==> src/rtl/cpu_pkg.sv <==
// Shared CPU definitions: data width, load/store func3 codes and the memory-stage FSM encoding.
package cpu_pkg;

    localparam int XLEN = 32;

    // func3 encodings shared by loads and stores (the unsigned forms exist only for loads)
    localparam logic [2:0] F3_B  = 3'b000;
    localparam logic [2:0] F3_H  = 3'b001;
    localparam logic [2:0] F3_W  = 3'b010;
    localparam logic [2:0] F3_BU = 3'b100;
    localparam logic [2:0] F3_HU = 3'b101;

    typedef enum logic [1:0] {
        ST_IDLE   = 2'd0,
        ST_REQ    = 2'd1,
        ST_WAIT   = 2'd2,
        ST_RETIRE = 2'd3
    } mau_state_t;

endpackage

==> src/rtl/mem_align.sv <==
// Combinational byte-lane logic: store lane placement and strobes, load extraction with
// sign/zero extension, and detection of illegal func3 and misaligned accesses.
module mem_align
    import cpu_pkg::*;
(
    input  logic            is_store,
    input  logic [2:0]      func3,
    input  logic [1:0]      off,
    input  logic [XLEN-1:0] wdata,
    input  logic [XLEN-1:0] rdata,
    output logic [XLEN-1:0] lane_wdata,
    output logic [3:0]      lane_wstrb,
    output logic [XLEN-1:0] load_data,
    output logic            illegal,
    output logic            misaligned
);

    logic [7:0]  rbyte;
    logic [15:0] rhalf;

    assign rbyte = rdata[{off, 3'b000} +: 8];
    assign rhalf = rdata[{off[1], 4'b0000} +: 16];

    // Store lanes: the data is replicated so the strobes alone pick the target bytes
    always_comb begin
        lane_wdata = wdata;
        lane_wstrb = 4'b0000;
        if (is_store) begin
            case (func3)
                F3_B: begin
                    lane_wdata = {4{wdata[7:0]}};
                    lane_wstrb = 4'b0001 << off;
                end
                F3_H: begin
                    lane_wdata = {2{wdata[15:0]}};
                    lane_wstrb = 4'b0011 << off;
                end
                F3_W: begin
                    lane_wdata = wdata;
                    lane_wstrb = 4'b1111;
                end
                default: begin
                    lane_wdata = wdata;
                    lane_wstrb = 4'b0000;
                end
            endcase
        end
    end

    // Load extraction and extension
    always_comb begin
        load_data = '0;
        case (func3)
            F3_B:    load_data = {{24{rbyte[7]}}, rbyte};
            F3_H:    load_data = {{16{rhalf[15]}}, rhalf};
            F3_W:    load_data = rdata;
            F3_BU:   load_data = {24'd0, rbyte};
            F3_HU:   load_data = {16'd0, rhalf};
            default: load_data = '0;
        endcase
    end

    // Legality: stores only have B/H/W; loads lack 011/110/111.
    // Alignment: func3[1:0] gives the access size for every legal code.
    always_comb begin
        illegal    = 1'b0;
        misaligned = 1'b0;
        if (is_store)
            illegal = !(func3 == F3_B || func3 == F3_H || func3 == F3_W);
        else
            illegal = (func3 == 3'b011) || (func3 == 3'b110) || (func3 == 3'b111);
        if (func3[1:0] == 2'b01)
            misaligned = off[0];
        else if (func3[1:0] == 2'b10)
            misaligned = (off != 2'b00);
    end

endmodule

==> src/rtl/mem_access_unit.sv <==
// Memory stage: accepts one load/store, drives a valid/ready word-wide data-memory request,
// waits for the response and retires with a single writeback or fault pulse.
module mem_access_unit #(
    parameter int XLEN   = 32,
    parameter int ADDR_W = 32
) (
    input  logic              clk,
    input  logic              rst,
    input  logic              in_valid,
    output logic              in_ready,
    input  logic              in_is_store,
    input  logic [2:0]        in_func3,
    input  logic [ADDR_W-1:0] in_addr,
    input  logic [XLEN-1:0]   in_wdata,
    input  logic [4:0]        in_rd,
    output logic              mem_req_valid,
    input  logic              mem_req_ready,
    output logic              mem_we,
    output logic [ADDR_W-1:0] mem_addr,
    output logic [XLEN-1:0]   mem_wdata,
    output logic [3:0]        mem_wstrb,
    input  logic              mem_rsp_valid,
    input  logic [XLEN-1:0]   mem_rdata,
    output logic              wb_valid,
    output logic [4:0]        wb_rd,
    output logic [XLEN-1:0]   wb_data,
    output logic              done,
    output logic              fault
);
    import cpu_pkg::*;

    mau_state_t        state, state_nx;
    logic              r_store;
    logic [2:0]        r_func3;
    logic [ADDR_W-1:0] r_addr;
    logic [XLEN-1:0]   r_wdata;
    logic [4:0]        r_rd;
    logic              r_fault;
    logic [4:0]        wb_rd_q;
    logic [XLEN-1:0]   wb_data_q;

    logic              idle, accept;
    logic              al_store;
    logic [2:0]        al_func3;
    logic [1:0]        al_off;
    logic [XLEN-1:0]   lane_wdata, load_data;
    logic [3:0]        lane_wstrb;
    logic              illegal, misaligned;

    assign idle   = (state == ST_IDLE);
    assign accept = idle & in_valid;

    // In IDLE the aligner checks the incoming request; afterwards it works on the latched one
    assign al_store = idle ? in_is_store    : r_store;
    assign al_func3 = idle ? in_func3       : r_func3;
    assign al_off   = idle ? in_addr[1:0]   : r_addr[1:0];

    mem_align u_align (
        .is_store   (al_store),
        .func3      (al_func3),
        .off        (al_off),
        .wdata      (r_wdata),
        .rdata      (mem_rdata),
        .lane_wdata (lane_wdata),
        .lane_wstrb (lane_wstrb),
        .load_data  (load_data),
        .illegal    (illegal),
        .misaligned (misaligned)
    );

    // FSM state register
    always_ff @(posedge clk or posedge rst) begin
        if (rst) state <= ST_IDLE;
        else     state <= state_nx;
    end

    // Next state and all handshake/pulse outputs
    always_comb begin
        state_nx      = state;
        in_ready      = 1'b0;
        mem_req_valid = 1'b0;
        mem_we        = 1'b0;
        mem_wstrb     = 4'b0000;
        done          = 1'b0;
        fault         = 1'b0;
        wb_valid      = 1'b0;
        case (state)
            ST_IDLE: begin
                in_ready = 1'b1;
                if (in_valid)
                    state_nx = (illegal | misaligned) ? ST_RETIRE : ST_REQ;
            end
            ST_REQ: begin
                mem_req_valid = 1'b1;
                mem_we        = r_store;
                mem_wstrb     = r_store ? lane_wstrb : 4'b0000;
                if (mem_req_ready) state_nx = ST_WAIT;
            end
            ST_WAIT: begin
                if (mem_rsp_valid) state_nx = ST_RETIRE;
            end
            ST_RETIRE: begin
                done     = 1'b1;
                fault    = r_fault;
                wb_valid = !r_store && !r_fault && (r_rd != 5'd0);
                state_nx = ST_IDLE;
            end
            default: state_nx = ST_IDLE;
        endcase
    end

    // Request latch: captured on accept and held stable through REQ/WAIT
    always_ff @(posedge clk or posedge rst) begin
        if (rst) begin
            r_store <= 1'b0;
            r_func3 <= 3'b000;
            r_addr  <= '0;
            r_wdata <= '0;
            r_rd    <= 5'd0;
            r_fault <= 1'b0;
        end else if (accept) begin
            r_store <= in_is_store;
            r_func3 <= in_func3;
            r_addr  <= in_addr;
            r_wdata <= in_wdata;
            r_rd    <= in_rd;
            r_fault <= illegal | misaligned;
        end
    end

    // Writeback result: updated only by a load response, held otherwise
    always_ff @(posedge clk or posedge rst) begin
        if (rst) begin
            wb_rd_q   <= 5'd0;
            wb_data_q <= '0;
        end else if (state == ST_WAIT && mem_rsp_valid && !r_store) begin
            wb_rd_q   <= r_rd;
            wb_data_q <= load_data;
        end
    end

    assign mem_addr  = {r_addr[ADDR_W-1:2], 2'b00};
    assign mem_wdata = lane_wdata;
    assign wb_rd     = wb_rd_q;
    assign wb_data   = wb_data_q;

endmodule

==> config.mk <==
export PLATFORM = ihp-sg13g2
export DESIGN_NAME = mem_access_unit
export DESIGN_NICKNAME = d
export VERILOG_FILES = /design/src/rtl/cpu_pkg.sv /design/src/rtl/mem_align.sv /design/src/rtl/mem_access_unit.sv
export SDC_FILE = /design/constraint.sdc
export NUM_CORES = 1
export LEC_CHECK = 0
export ABC_AREA = 1
export BUFFER_PORTS_ARGS = -buffer_cell sg13g2_buf_2
export CORE_UTILIZATION = 56
export CTS_BUF_LIST = sg13g2_buf_4 sg13g2_buf_8 sg13g2_buf_16
export DETAILED_ROUTE_END_ITERATION = 10
export GPL_TIMING_DRIVEN = 0
export PLACE_DENSITY = 0.88
export SLEW_MARGIN = 20
export SYNTH_ARGS = -nofsm -noshare
export SYNTH_HDL_FRONTEND = slang
export SYNTH_SLANG_ARGS = --single-unit
==> constraint.sdc <==
create_clock -name clk -period 7.2 [get_ports clk]
set_clock_uncertainty 0.1 [all_clocks]
set_input_delay 1.44 -clock clk [delete_from_list [all_inputs] [get_ports clk]]
set_output_delay 1.44 -clock clk [all_outputs]
set_load 0.02 [all_outputs]
==> impl_results.md, run 1 <==
- Total Neg Setup Slack: 0 ps
- GRT Util Overall: 12.1%
- Ant diodes: 0
- Capture point of the worst reg-to-reg path: wb_data[18]
- Sequential element share of the synthesized area: 52.7%
- Resize count post-CTS: 0
- Area occupied by multi-input gates: 4090 um2
- Routed wire length: 26.9 mm
- DIE AREA: 29600 um2
- Maximum fanout along the worst path: 8
- Initial core utilization: 58.3%
- Multiplexer share of the synthesized area: 11.0%
- Final slew viol count: 0
- Clock-pin transition on the worst setup and hold timing paths: 30 ps
- Post-synthesis simple-gate area fraction: 19.3%
- Height of the die: 172 um
- RD Place Congestion: 0.547
- Most frequent cells in the layout: buf_2, dfrbpq_1, buf_1
- Worst endpoint data arrival time: 2690 ps
- I/O Buffers: 218
- Worst skew pair latency: 550 ps
- DRC marker count from the first detailed-route iteration: 399
- Vias per std cell: 5.67
- Count of clock tree sinks: 113
- Rel. slew slack: 87.0%
- Number of antenna-violating nets in the routed design: 0
- Critical register-to-register path startpoint: state[0]
- Dominant combinational cell family by area after synthesis: simple AND/OR/NAND/NOR gates
- Count of final hold-check violations: 0
- CTS root buf: buf_4
- Timing endpoint of the critical path: mem_wdata[15]
- Fill cell total of the finished layout: 763
- Wire length per cell after detailed routing: 27.5 um
- Element type at the critical path end: primary output
- Number of max-fanout violations in the final report: 1
- Crit share post-route: 58.8%
- First-pass GRT wire length: 39.6 mm
- Worst Hold Class: reg2reg
- Hold-fix buffers, CTS: 0
- Endpoints failing setup: 0
- Violations in the final reports: fanout limit
- Tapcells inserted: 0
- Via count of the first global-routing pass: 5646
- Flop2flop setup slack: 4820 ps
- Total number of vias: 5555
- Overflow left after global routing: 0
- Die extent in x: 172 um
- Yosys Warn Count: 1
- Synthesized area divided by synthesized cell count: 16.2 um2
- Static power due to leakage: 355 nW
- Count of H-tree levels built during CTS: 5
- Maximum resistive drop on vdd: 2710 uV
- Core Footprint: 18000 um2
- Antenna violations before repair: 0
- Storage element area: 5540 um2
- Max-cap violations: 0
- Total standard cell area after synthesis: 10500 um2
- Post-Synthesis Cells: 647
- Growth of design area from synthesis to finish: 34.5%
- Number of iterations in the first detailed-routing pass: 5
- Post-CTS Setup Bufs: 0
- Final worst path period need: 4230 ps
- TritonCTS Buffers: 49
- Yosys cell types: 25
- Source of the critical timing path: in_func3[0]
- Power density normalized to cell area: 242 nW/um2
- Upper clock frequency limit: 236 MHz
- RSZ-0062 raised after global routing: no
- Crit start category: input port
- Pin count of the biggest net entering global routing: 17
- TritonCTS clock tree: done
- Number of placed I/O pins: 221
- Final Net Count: 1076
- Xor and xnor fraction of the mapped netlist area: 0%
- Outcome: finished, violations left
- Crit path kind: in2out
- Required time at the endpoint of the critical path: 5660 ps
- Pin slew with the least headroom to its limit: 326 ps
- Fraction of layout instances using a drive strength above 1: 32.1%
- Min-delay src: wb_data[11]
- Commonest non-fill, non-tap cell in the layout: buf_2
- Compound-cell area share of the yosys netlist: 8.63%
- Hpwl dp: 20.6 mm
- Count of cells along the worst register-to-register path: 18
- Std cell rows: 35
- Final total power: 0.00342 W
- Number of synthesized register bits: 113
- Total DRC errors in the routed layout: 0
- CTS max path bufs: 3
critical path, stage by stage:
cell and delay, ps:
buf_2 60, inv_1 30, nor3_1 120, nor2_2 110, nor2_1 110, nand2_1 60, buf_2 100, buf_1 160
o21ai_1 130, nand2_1 120, o21ai_1 90, buf_2 140
state kept, by name, indices dropped and copies added, names as in the netlist, 2 cells and up:
register  cells
r_addr       32
r_func3       3
r_rd          5
r_wdata      32
state         2
wb_data      32
wb_rd         5
kinds of logic (layout without fill, tap and decap cells):
family / after synthesis / in the layout
other cells: 1 / 2
simple gates: 250 / 250
flops: 113 / 113
buf+inv: 119 / 450
compound gates: 100 / 100
mux: 64 / 64
cells in the mapped netlist (all sizes together):
cell type / instances / area, um2
inv: 48 / 272
nor4: 2 / 21.8
mux2: 64 / 1160
nor3: 3 / 27.2
nand3: 8 / 72.6
or2: 1 / 9.07
and2: 4 / 36.3
nor2: 92 / 726
dfrbpq: 113 / 5540
buf: 71 / 601
nand2: 113 / 846
nor2b: 22 / 236
tielo: 1 / 7.26
o21ai: 54 / 490
nand2b: 5 / 50.8
a21oi: 46 / 417
routing by layer:
layer | wire (um) | vias to the layer above | share of wire, % | global-route usage [%]
Metal4 | 1780 | 6 | 6.6 | 1.49
Metal3 | 10800 | 218 | 40 | 17.1
Metal1 | - | 2788 | - | -
Metal2 | 14300 | 2543 | 53 | 31.6
Metal5 | 54 | - | 0.20 | 0
stage by stage:
step | hold WS, ps | utilization, % | std cells | setup slack (ps) | area [um2]
final | 206 | 78.4 | 979 | 2970 | 14100
after global placement | 187 | 69.3 | 866 | 2770 | 12500
after floorplan | 174 | - | 648 | 3410 | 10500
after global routing | 220 | 78.4 | 979 | 2860 | 14100
after CTS | 207 | 78.4 | 979 | 2990 | 14100
after detailed placement | 189 | 71.2 | 915 | 3000 | 12800
power breakdown:
part           internal [W]  total [W]  switching [W]
Clock              0.000507   0.000738       0.000230
Sequential          0.00128    0.00139       0.000102
Combinational      0.000541    0.00129       0.000753
layout make-up:
type	count	area share [%]
sequential	113	39.2
multi-input combinational	414	29.0
timing repair buffer	267	16.5
clock inverter	15	0.578
buffer	71	4.25
tie	2	0.103
clock buffer	49	8.52
inverter	48	1.93
how the worst min path moves through the flow:
stage,end,cells past startpoint
after floorplan,r_addr[1],2
after global placement,r_addr[1],2
after detailed placement,r_addr[1],2
after CTS,r_func3[2],2
after global routing,wb_data[1],2
final,wb_data[11],2
Power figures use the tool's default switching activity.
==> inputs of run 2 (changes only) <==
ABC_AREA = 0   (was 1)
CORE_UTILIZATION = 51   (was 56)
PLACE_DENSITY = 0.82   (was 0.88)
clock period = 4.15 ns   (was 7.2 ns; I/O delays follow)
==> run 2 against run 1 <==
The run still ends with fanout limit unresolved. Cell count shrank 15%. Sequential power is 76% higher. Combinational power rose by 75%. Via count fell by 15%. Non-clock buffer count is 4 lower. Critical path depth is 2 higher. Worst setup slack worse by 2200 ps. Sequential cell count did not move. Utilization fell by 6.9 points. Synthesized area down 2.4%. First-iteration DRC count decreased by 12%. Critical path type is now reg2out. Largest cell class unchanged. Largest power group unchanged.
==> impl_results.md, run 2 <==
- I/O Buffers: 216 (-0.92%)
- Part of the power in registers: 38.9% (-1.6 points)
- Maximum fanout along the worst path: 8 (unchanged)
- CP max-delay cell: buf_1
- Worst Hold Class: reg2reg
- Leading cell types by total area after synthesis: dfrbpq_1, mux2_1, buf_1
- Switching share of power: 28.5% (-3.2 points)
- Number of synthesized register bits: 113 (unchanged)
- Element type at the critical path end: primary output
- Net switching power: 0.00180 W (+65%)
- Total Neg Setup Slack: 0 ps (unchanged)
- RD Place Congestion: 0.582 (+6.5%)
- Count of final hold-check violations: 0 (unchanged)
- Final Net Count: 925 (-14%)
- Number of antenna-violating nets in the routed design: 0 (unchanged)
- Yosys Warn Count: 1 (unchanged)
- DRC marker count from the first detailed-route iteration: 351 (-12%)
- Count of H-tree levels built during CTS: 5 (unchanged)
- Resize count post-CTS: 0 (unchanged)
- Commonest non-fill, non-tap cell in the layout: buf_2
- Upper clock frequency limit: 296 MHz
- Hold-fix buffers, CTS: 0 (unchanged)
- Count of cells along the worst register-to-register path: 13 (-5)
- Height of the die: 177 um (+2.8%)
- Rel. slew slack: 89.1% (+2.1 points)
- Post-CTS Setup Bufs: 0 (unchanged)
- Flop2flop setup slack: 1940 ps (-2880 ps)
- Pin count of the biggest net entering global routing: 17 (unchanged)
- Number of max-fanout violations in the final report: 1 (unchanged)
- Violations in the final reports: fanout limit
- Area occupied by multi-input gates: 3860 um2 (-5.8%)
- CTS root buf: buf_8
- Clock-pin transition on the worst setup and hold timing paths: 20 ps (about the same)
- Outcome: finished, violations left
- RSZ-0062 raised after global routing: no
- Min-delay src: wb_data[0]
- TritonCTS Buffers: 49 (unchanged)
- Pin slew with the least headroom to its limit: 274 ps (-51.9 ps)
- Initial core utilization: 52.0% (-6.3 points)
- Die extent in x: 177 um (+2.8%)
- Core Footprint: 19700 um2 (+9.4%)
- Worst skew pair latency: 360 ps (-190 ps)
- Overflow left after global routing: 0 (unchanged)
- Antenna violations before repair: 0 (unchanged)
- Routed wire length: 25.2 mm (-6.4%)
- Area fraction of the dominant cell type after synthesis: 54.0% (+1.3 points)
- Final worst slack: 770 ps (-2200 ps)
- Total standard cell area after synthesis: 10300 um2 (-2.4%)
- Final worst path period need: 3380 ps
- Hold Path Stages: 2 (unchanged)
- TritonCTS clock tree: done
- First-pass GRT wire length: 37.6 mm (-5.1%)
- GRT Util Overall: 10.7% (-1.4 points)
- Power density normalized to cell area: 446 nW/um2 (+85%)
- Growth of design area from synthesis to finish: 37.6%
- Post-Synthesis Cells: 505 (-22%)
- Crit start category: flip-flop
- Crit share post-route: 81.4%
- Stage delay of the slowest cell on the critical path: 230 ps (+70 ps)
- Maximum resistive drop on vdd: 6270 uV (+130%)
- Relative contribution of the clock network to total power: 25.3% (+3.7 points)
- Hold worst-path end: wb_data[0]
- Critical register-to-register path startpoint: state[0]
- Ant diodes: 0 (unchanged)
- Required time at the endpoint of the critical path: 3220 ps (-2440 ps)
- Wire length per cell after detailed routing: 30.4 um (+11%)
- Commonest cells post-synth: mux2_1, dfrbpq_1, buf_1, a22oi_1, inv_1
- Vias per std cell: 5.69 (+0.27%)
- Storage element area: 5540 um2 (unchanged)
- Count of clock tree sinks: 113 (unchanged)
- Dominant cell type by area after synthesis: dfrbpq_1
- Number of iterations in the first detailed-routing pass: 4 (-1)
- Static power due to leakage: 479 nW (+35%)
- Most frequent cells in the layout: buf_2, mux2_1, dfrbpq_1
- Synthesized area divided by synthesized cell count: 20.3 um2 (+25%)
- Worst setup slack before clock tree synthesis: 1110 ps (-1890 ps)
- Yosys cell types: 31 (+24%)
- Endpoints failing setup: 0 (unchanged)
- Top flip-flop cell by instance count after synthesis: dfrbpq_1
- Fill cell total of the finished layout: 882 (+16%)
- Sequential element share of the synthesized area: 54.0% (+1.3 points)
- Hpwl dp: 19.9 mm (-3.3%)
- Tapcells inserted: 0 (unchanged)
- Final slew viol count: 0 (unchanged)
- CP cell instances: buf_8 -> buf_1 -> or2_2 -> buf_8 -> inv_8 -> buf_1 -> nor3_1 -> nor2_2 -> nand2b_1 -> buf_2 -> buf_4 -> buf_1 -> mux2_1 -> buf_2
- Relative contribution of combinational cells to total power: 35.9% (-2.0 points)
- CTS max path bufs: 3 (unchanged)
- Cell-internal power: 0.00450 W (+93%)
- Total DRC errors in the routed layout: 0 (unchanged)
- Via count of the first global-routing pass: 5156 (-8.7%)
- Std cell rows: 37 (+5.7%)
- Crit path kind: reg2out
- Number of placed I/O pins: 221 (unchanged)
- Capture point of the worst reg-to-reg path: wb_data[0]
- Max-cap violations: 0 (unchanged)
- Most numerous cell in the Yosys netlist: mux2_1
- DIE AREA: 31300 um2 (+5.7%)
- Total number of vias: 4711 (-15%)
- Worst endpoint data arrival time: 2450 ps (-240 ps)
- Fraction of layout instances using a drive strength above 1: 35.0% (+3.0 points)
- Most frequent cell on the critical path: buf_1
[run 2: cell types whose count changed after synthesis, sizes merged, moves of 8 or more]
| cell | delta |
|---|---|
| nand2 | -85 |
| a22oi | +35 |
| o21ai | -44 |
| mux2 | +64 |
| nor2 | -80 |
| a21oi | -38 |
| inv | -16 |
| a221oi | +8 |
[run 2: how the worst max path moves through the flow]
stage                           start       endpoint  slack (ps)  depth (start not counted)
after floorplan                   rst      r_addr[0]        1070                          1
after global placement            rst    r_wdata[19]         370                          2
after detailed placement  in_func3[1]  mem_wdata[25]        1110                          9
after CTS                    state[0]  mem_wdata[25]         760                         14
after global routing         state[0]  mem_wdata[25]         610                         14
final                        state[0]  mem_wdata[25]         770                         14
[run 2: critical path: cells and delay by family (launching register included)]
family / cells / cell delay [ps]
buffers and inverters: 9 / 1160
flip-flops: 1 / 180
multiplexers: 1 / 230
AND/OR/NAND/NOR: 4 / 510
[run 2: metrics by stage]
step / utilization (%) / cells / power [W] / hold slack (ps) / instance area, um2
final: 71.5 / 828 / 0.00630 / 179 / 14100
after detailed placement: 63.5 / 764 / 0.00470 / 178 / 12500
after floorplan: - / 506 / 0.00390 / 181 / 10300
after global placement: 61.9 / 722 / 0.00459 / 175 / 12200
after CTS: 71.5 / 828 / 0.00632 / 184 / 14100
after global routing: 71.5 / 828 / 0.00657 / 203 / 14100
[run 2: routing by layer]
layer / up-vias / GRT usage, % / wire (um)
Metal4: 0 / 0.232 / 646
Metal1: 2440 / - / -
Metal3: 97 / 17.5 / 11600
Metal2: 2174 / 26.0 / 13000
Metal5: - / 0 / 0
[run 2: kinds of logic after synthesis]
group | count (synthesis) | synth area share [%]
AOI/OAI and AO/OA | 65 | 7.03
buffers and inverters | 108 | 8.35
DFF | 113 | 54.0
muxes | 129 | 23.0
other | 1 | 0.0708
and+or+nand+nor | 89 | 7.55
[run 2: area by class of cell]
class                           instances  area share (%)
Buffer                                 76            4.74
Inverter                               32            1.32
Tie cell                                2           0.103
Sequential cell                       113            39.2
Timing Repair Buffer                  258            16.0
Clock buffer                           49            10.7
Multi-Input combinational cell        283            27.3
Clock inverter                         15           0.578
[run 2: power by group through the flow]
stage | registers (W) | clock network [W] | logic (W)
3_3_place_gp | 0.00244 | 0 | 0.00215
3_5_place_dp | 0.00245 | 0 | 0.00225
6_report | 0.00245 | 0.00159 | 0.00226
2_1_floorplan | 0.00249 | 0 | 0.00141
4_1_cts | 0.00245 | 0.00160 | 0.00227
5_1_grt | 0.00250 | 0.00166 | 0.00242
==> inputs of run 3 (changes only) <==
clock period = 3.3 ns   (was 4.15 ns; I/O delays follow)
==> run 3 against run 2 <==
The flow still finishes with violations (fanout limit). Worst hold slack barely moved. Power grew 26%. Count of clock-buffer cells in the layout unchanged. Final area hardly changed. Clock power is 26% higher. Sequential cell count unchanged. Sequential power up 26%. Global-route usage unchanged. Critical endpoint unchanged.
==> impl_results.md, run 3 (synthesis results as in run 2) <==
- Number of antenna-violating nets in the routed design: 0 (unchanged)
- Crit start category: flip-flop
- Outcome: finished, violations left
- Most frequent cells in the layout: buf_2, mux2_1, dfrbpq_1
- Number of instances in the placed design: 764 (unchanged)
- Flop2flop setup slack: 1090 ps (-850 ps)
- Count of final hold-check violations: 0 (unchanged)
- Number of max-fanout violations in the final report: 1 (unchanged)
- Vias per std cell: 5.67 (-0.32%)
- Height of the die: 177 um (unchanged)
- Total number of vias: 4696 (-0.32%)
- Routed wl Metal3: 11.6 mm (about the same)
- DRC marker count from the first detailed-route iteration: 321 (-8.5%)
- CTS root buf: buf_8
- Worst endpoint data arrival time: 2360 ps (-90 ps)
- TritonCTS clock tree: done
- Tapcells inserted: 0 (unchanged)
- Std cell rows: 37 (unchanged)
- Overflow left after global routing: 0 (unchanged)
- Cell-internal power: 0.00566 W (+26%)
- Hpwl dp: 19.9 mm (unchanged)
- Final worst path period need: 3120 ps
- Storage element area: 5540 um2 (unchanged)
- Maximum fanout along the worst path: 8 (unchanged)
- Initial core utilization: 52.0% (unchanged)
- Final worst slack: 184 ps (-586 ps)
- Number of placed I/O pins: 221 (unchanged)
- Worst Hold Class: reg2reg
- RD Place Congestion: 0.582 (unchanged)
- Static power due to leakage: 478 nW (about the same)
- Upper clock frequency limit: 321 MHz
- Routed wire length: 25.2 mm (about the same)
- Post-route insts no fill: 828 (unchanged)
- Commonest non-fill, non-tap cell in the layout: buf_2
- Final Net Count: 925 (unchanged)
- Core utilization of the finished layout: 71.5% (about the same)
- Switching share of power: 28.5% (about the same)
- Maximum resistive drop on vdd: 7870 uV (+26%)
- TritonCTS Buffers: 49 (unchanged)
- Crit path kind: reg2out
- Endpoints failing setup: 0 (unchanged)
- Metal2 wire length: 13.0 mm (about the same)
- Total DRC errors in the routed layout: 0 (unchanged)
- Relative contribution of combinational cells to total power: 35.9% (about the same)
- Worst skew pair latency: 360 ps (about the same)
- First-pass GRT wire length: 37.6 mm (unchanged)
- Element type at the critical path end: primary output
- Core Footprint: 19700 um2 (unchanged)
- Crit share post-route: 94.4%
- Count of clock tree sinks: 113 (unchanged)
- RSZ-0062 raised after global routing: no
- Part of the power in registers: 38.9% (about the same)
- Final slew viol count: 0 (unchanged)
- Power density normalized to cell area: 561 nW/um2 (+26%)
- Ant diodes: 0 (unchanged)
- CTS max path bufs: 3 (unchanged)
- Detailed-routed wire length on Metal4: 636 um (-1.5%)
- Relative contribution of the clock network to total power: 25.2% (about the same)
- Net switching power: 0.00226 W (+26%)
- Die extent in x: 177 um (unchanged)
- Fraction of layout instances using a drive strength above 1: 35.1% (+0.12 points)
- Clock-pin transition on the worst setup and hold timing paths: 20 ps (about the same)
- Rel. slew slack: 88.9% (-0.12 points)
- I/O Buffers: 216 (unchanged)
- Violations in the final reports: fanout limit
- Count of H-tree levels built during CTS: 5 (unchanged)
- Worst setup slack before clock tree synthesis: 523 ps (-585 ps)
- Area after DPL: 12500 um2 (unchanged)
- Number of iterations in the first detailed-routing pass: 4 (unchanged)
- Wire length per cell after detailed routing: 30.4 um (about the same)
- Required time at the endpoint of the critical path: 2540 ps (-680 ps)
- Pin count of the biggest net entering global routing: 17 (unchanged)
- DIE AREA: 31300 um2 (unchanged)
- Post-Layout Inst Area: 14100 um2 (about the same)
- GRT Util Overall: 10.7% (unchanged)
- Final total power: 0.00792 W (+26%)
- Fill cell total of the finished layout: 883 (+0.11%)
- Max-cap violations: 0 (unchanged)
- Via count of the first global-routing pass: 5156 (unchanged)
- Area occupied by multi-input gates: 3860 um2 (unchanged)
- Antenna violations before repair: 0 (unchanged)
- Growth of design area from synthesis to finish: 37.6% (about the same)
- Pin slew with the least headroom to its limit: 277 ps (+2.94 ps)
[run 3: changes by cell type in the layout (fill, tap and decap cells not counted)]
cell and change:
buf_2 +1, buf_1 -1
[run 3: worst paths after layout]
path                                  to  startpoint  cells past startpoint
setup / recovery           mem_wdata[25]    state[0]                     14
hold / removal                wb_data[0]  wb_data[0]                      2
setup reg to reg              wb_data[0]    state[0]                     13
hold reg to reg               wb_data[0]  wb_data[0]                      2
max in group asynchronous     r_addr[10]         rst                      6
min in group asynchronous     r_addr[17]         rst                      4
[run 3: metal layers]
layer / global-route usage (%) / share of wire [%]
Metal2: 26.0 / 51
Metal5: 0 / 0
Metal3: 17.5 / 46
Metal4: 0.232 / 2.5
[run 3: power groups by stage]
stage          clock network (W)  registers [W]  logic (W)
2_1_floorplan                  0        0.00313    0.00177
3_3_place_gp                   0        0.00307    0.00271
3_5_place_dp                   0        0.00309    0.00282
4_1_cts                  0.00201        0.00308    0.00285
5_1_grt                  0.00209        0.00314    0.00304
6_report                 0.00200        0.00308    0.00284
[run 3: cell type report]
| class | instances | area share (%) |
|---|---|---|
| flip-flops and latches | 113 | 39.2 |
| plain buffers | 76 | 4.74 |
| multi-input cells | 283 | 27.3 |
| inverters | 32 | 1.32 |
| tie cells | 2 | 0.103 |
| repair buffers | 258 | 16.1 |
| clock buffers | 49 | 10.7 |
| clock inverters | 15 | 0.578 |
[run 3: stage by stage]
| step | setup TNS, ps | hold slack (ps) |
|---|---|---|
| after floorplan | 0 | 181 |
| after global placement | -32950 | 175 |
| after detailed placement | 0 | 178 |
| after CTS | 0 | 184 |
| after global routing | 0 | 203 |
| final | 0 | 179 |
[run 3: timing repair]
item / CTS / global route
hold buffers: 0 / 0
setup endpoints to repair: 0 / 8
setup buffers: 0 / 0
resized for setup: 0 / 1
[run 3: worst max-delay path, stage by stage (launching register included)]
cell and delay [ps]:
dfrbpq_1 180, buf_8 80, buf_1 150, or2_2 180
buf_8 90, inv_8 20, buf_1 190, nor3_1 90
nor2_2 120, nand2b_1 120, buf_2 160, buf_4 140
buf_2 160, mux2_1 200, buf_2 100
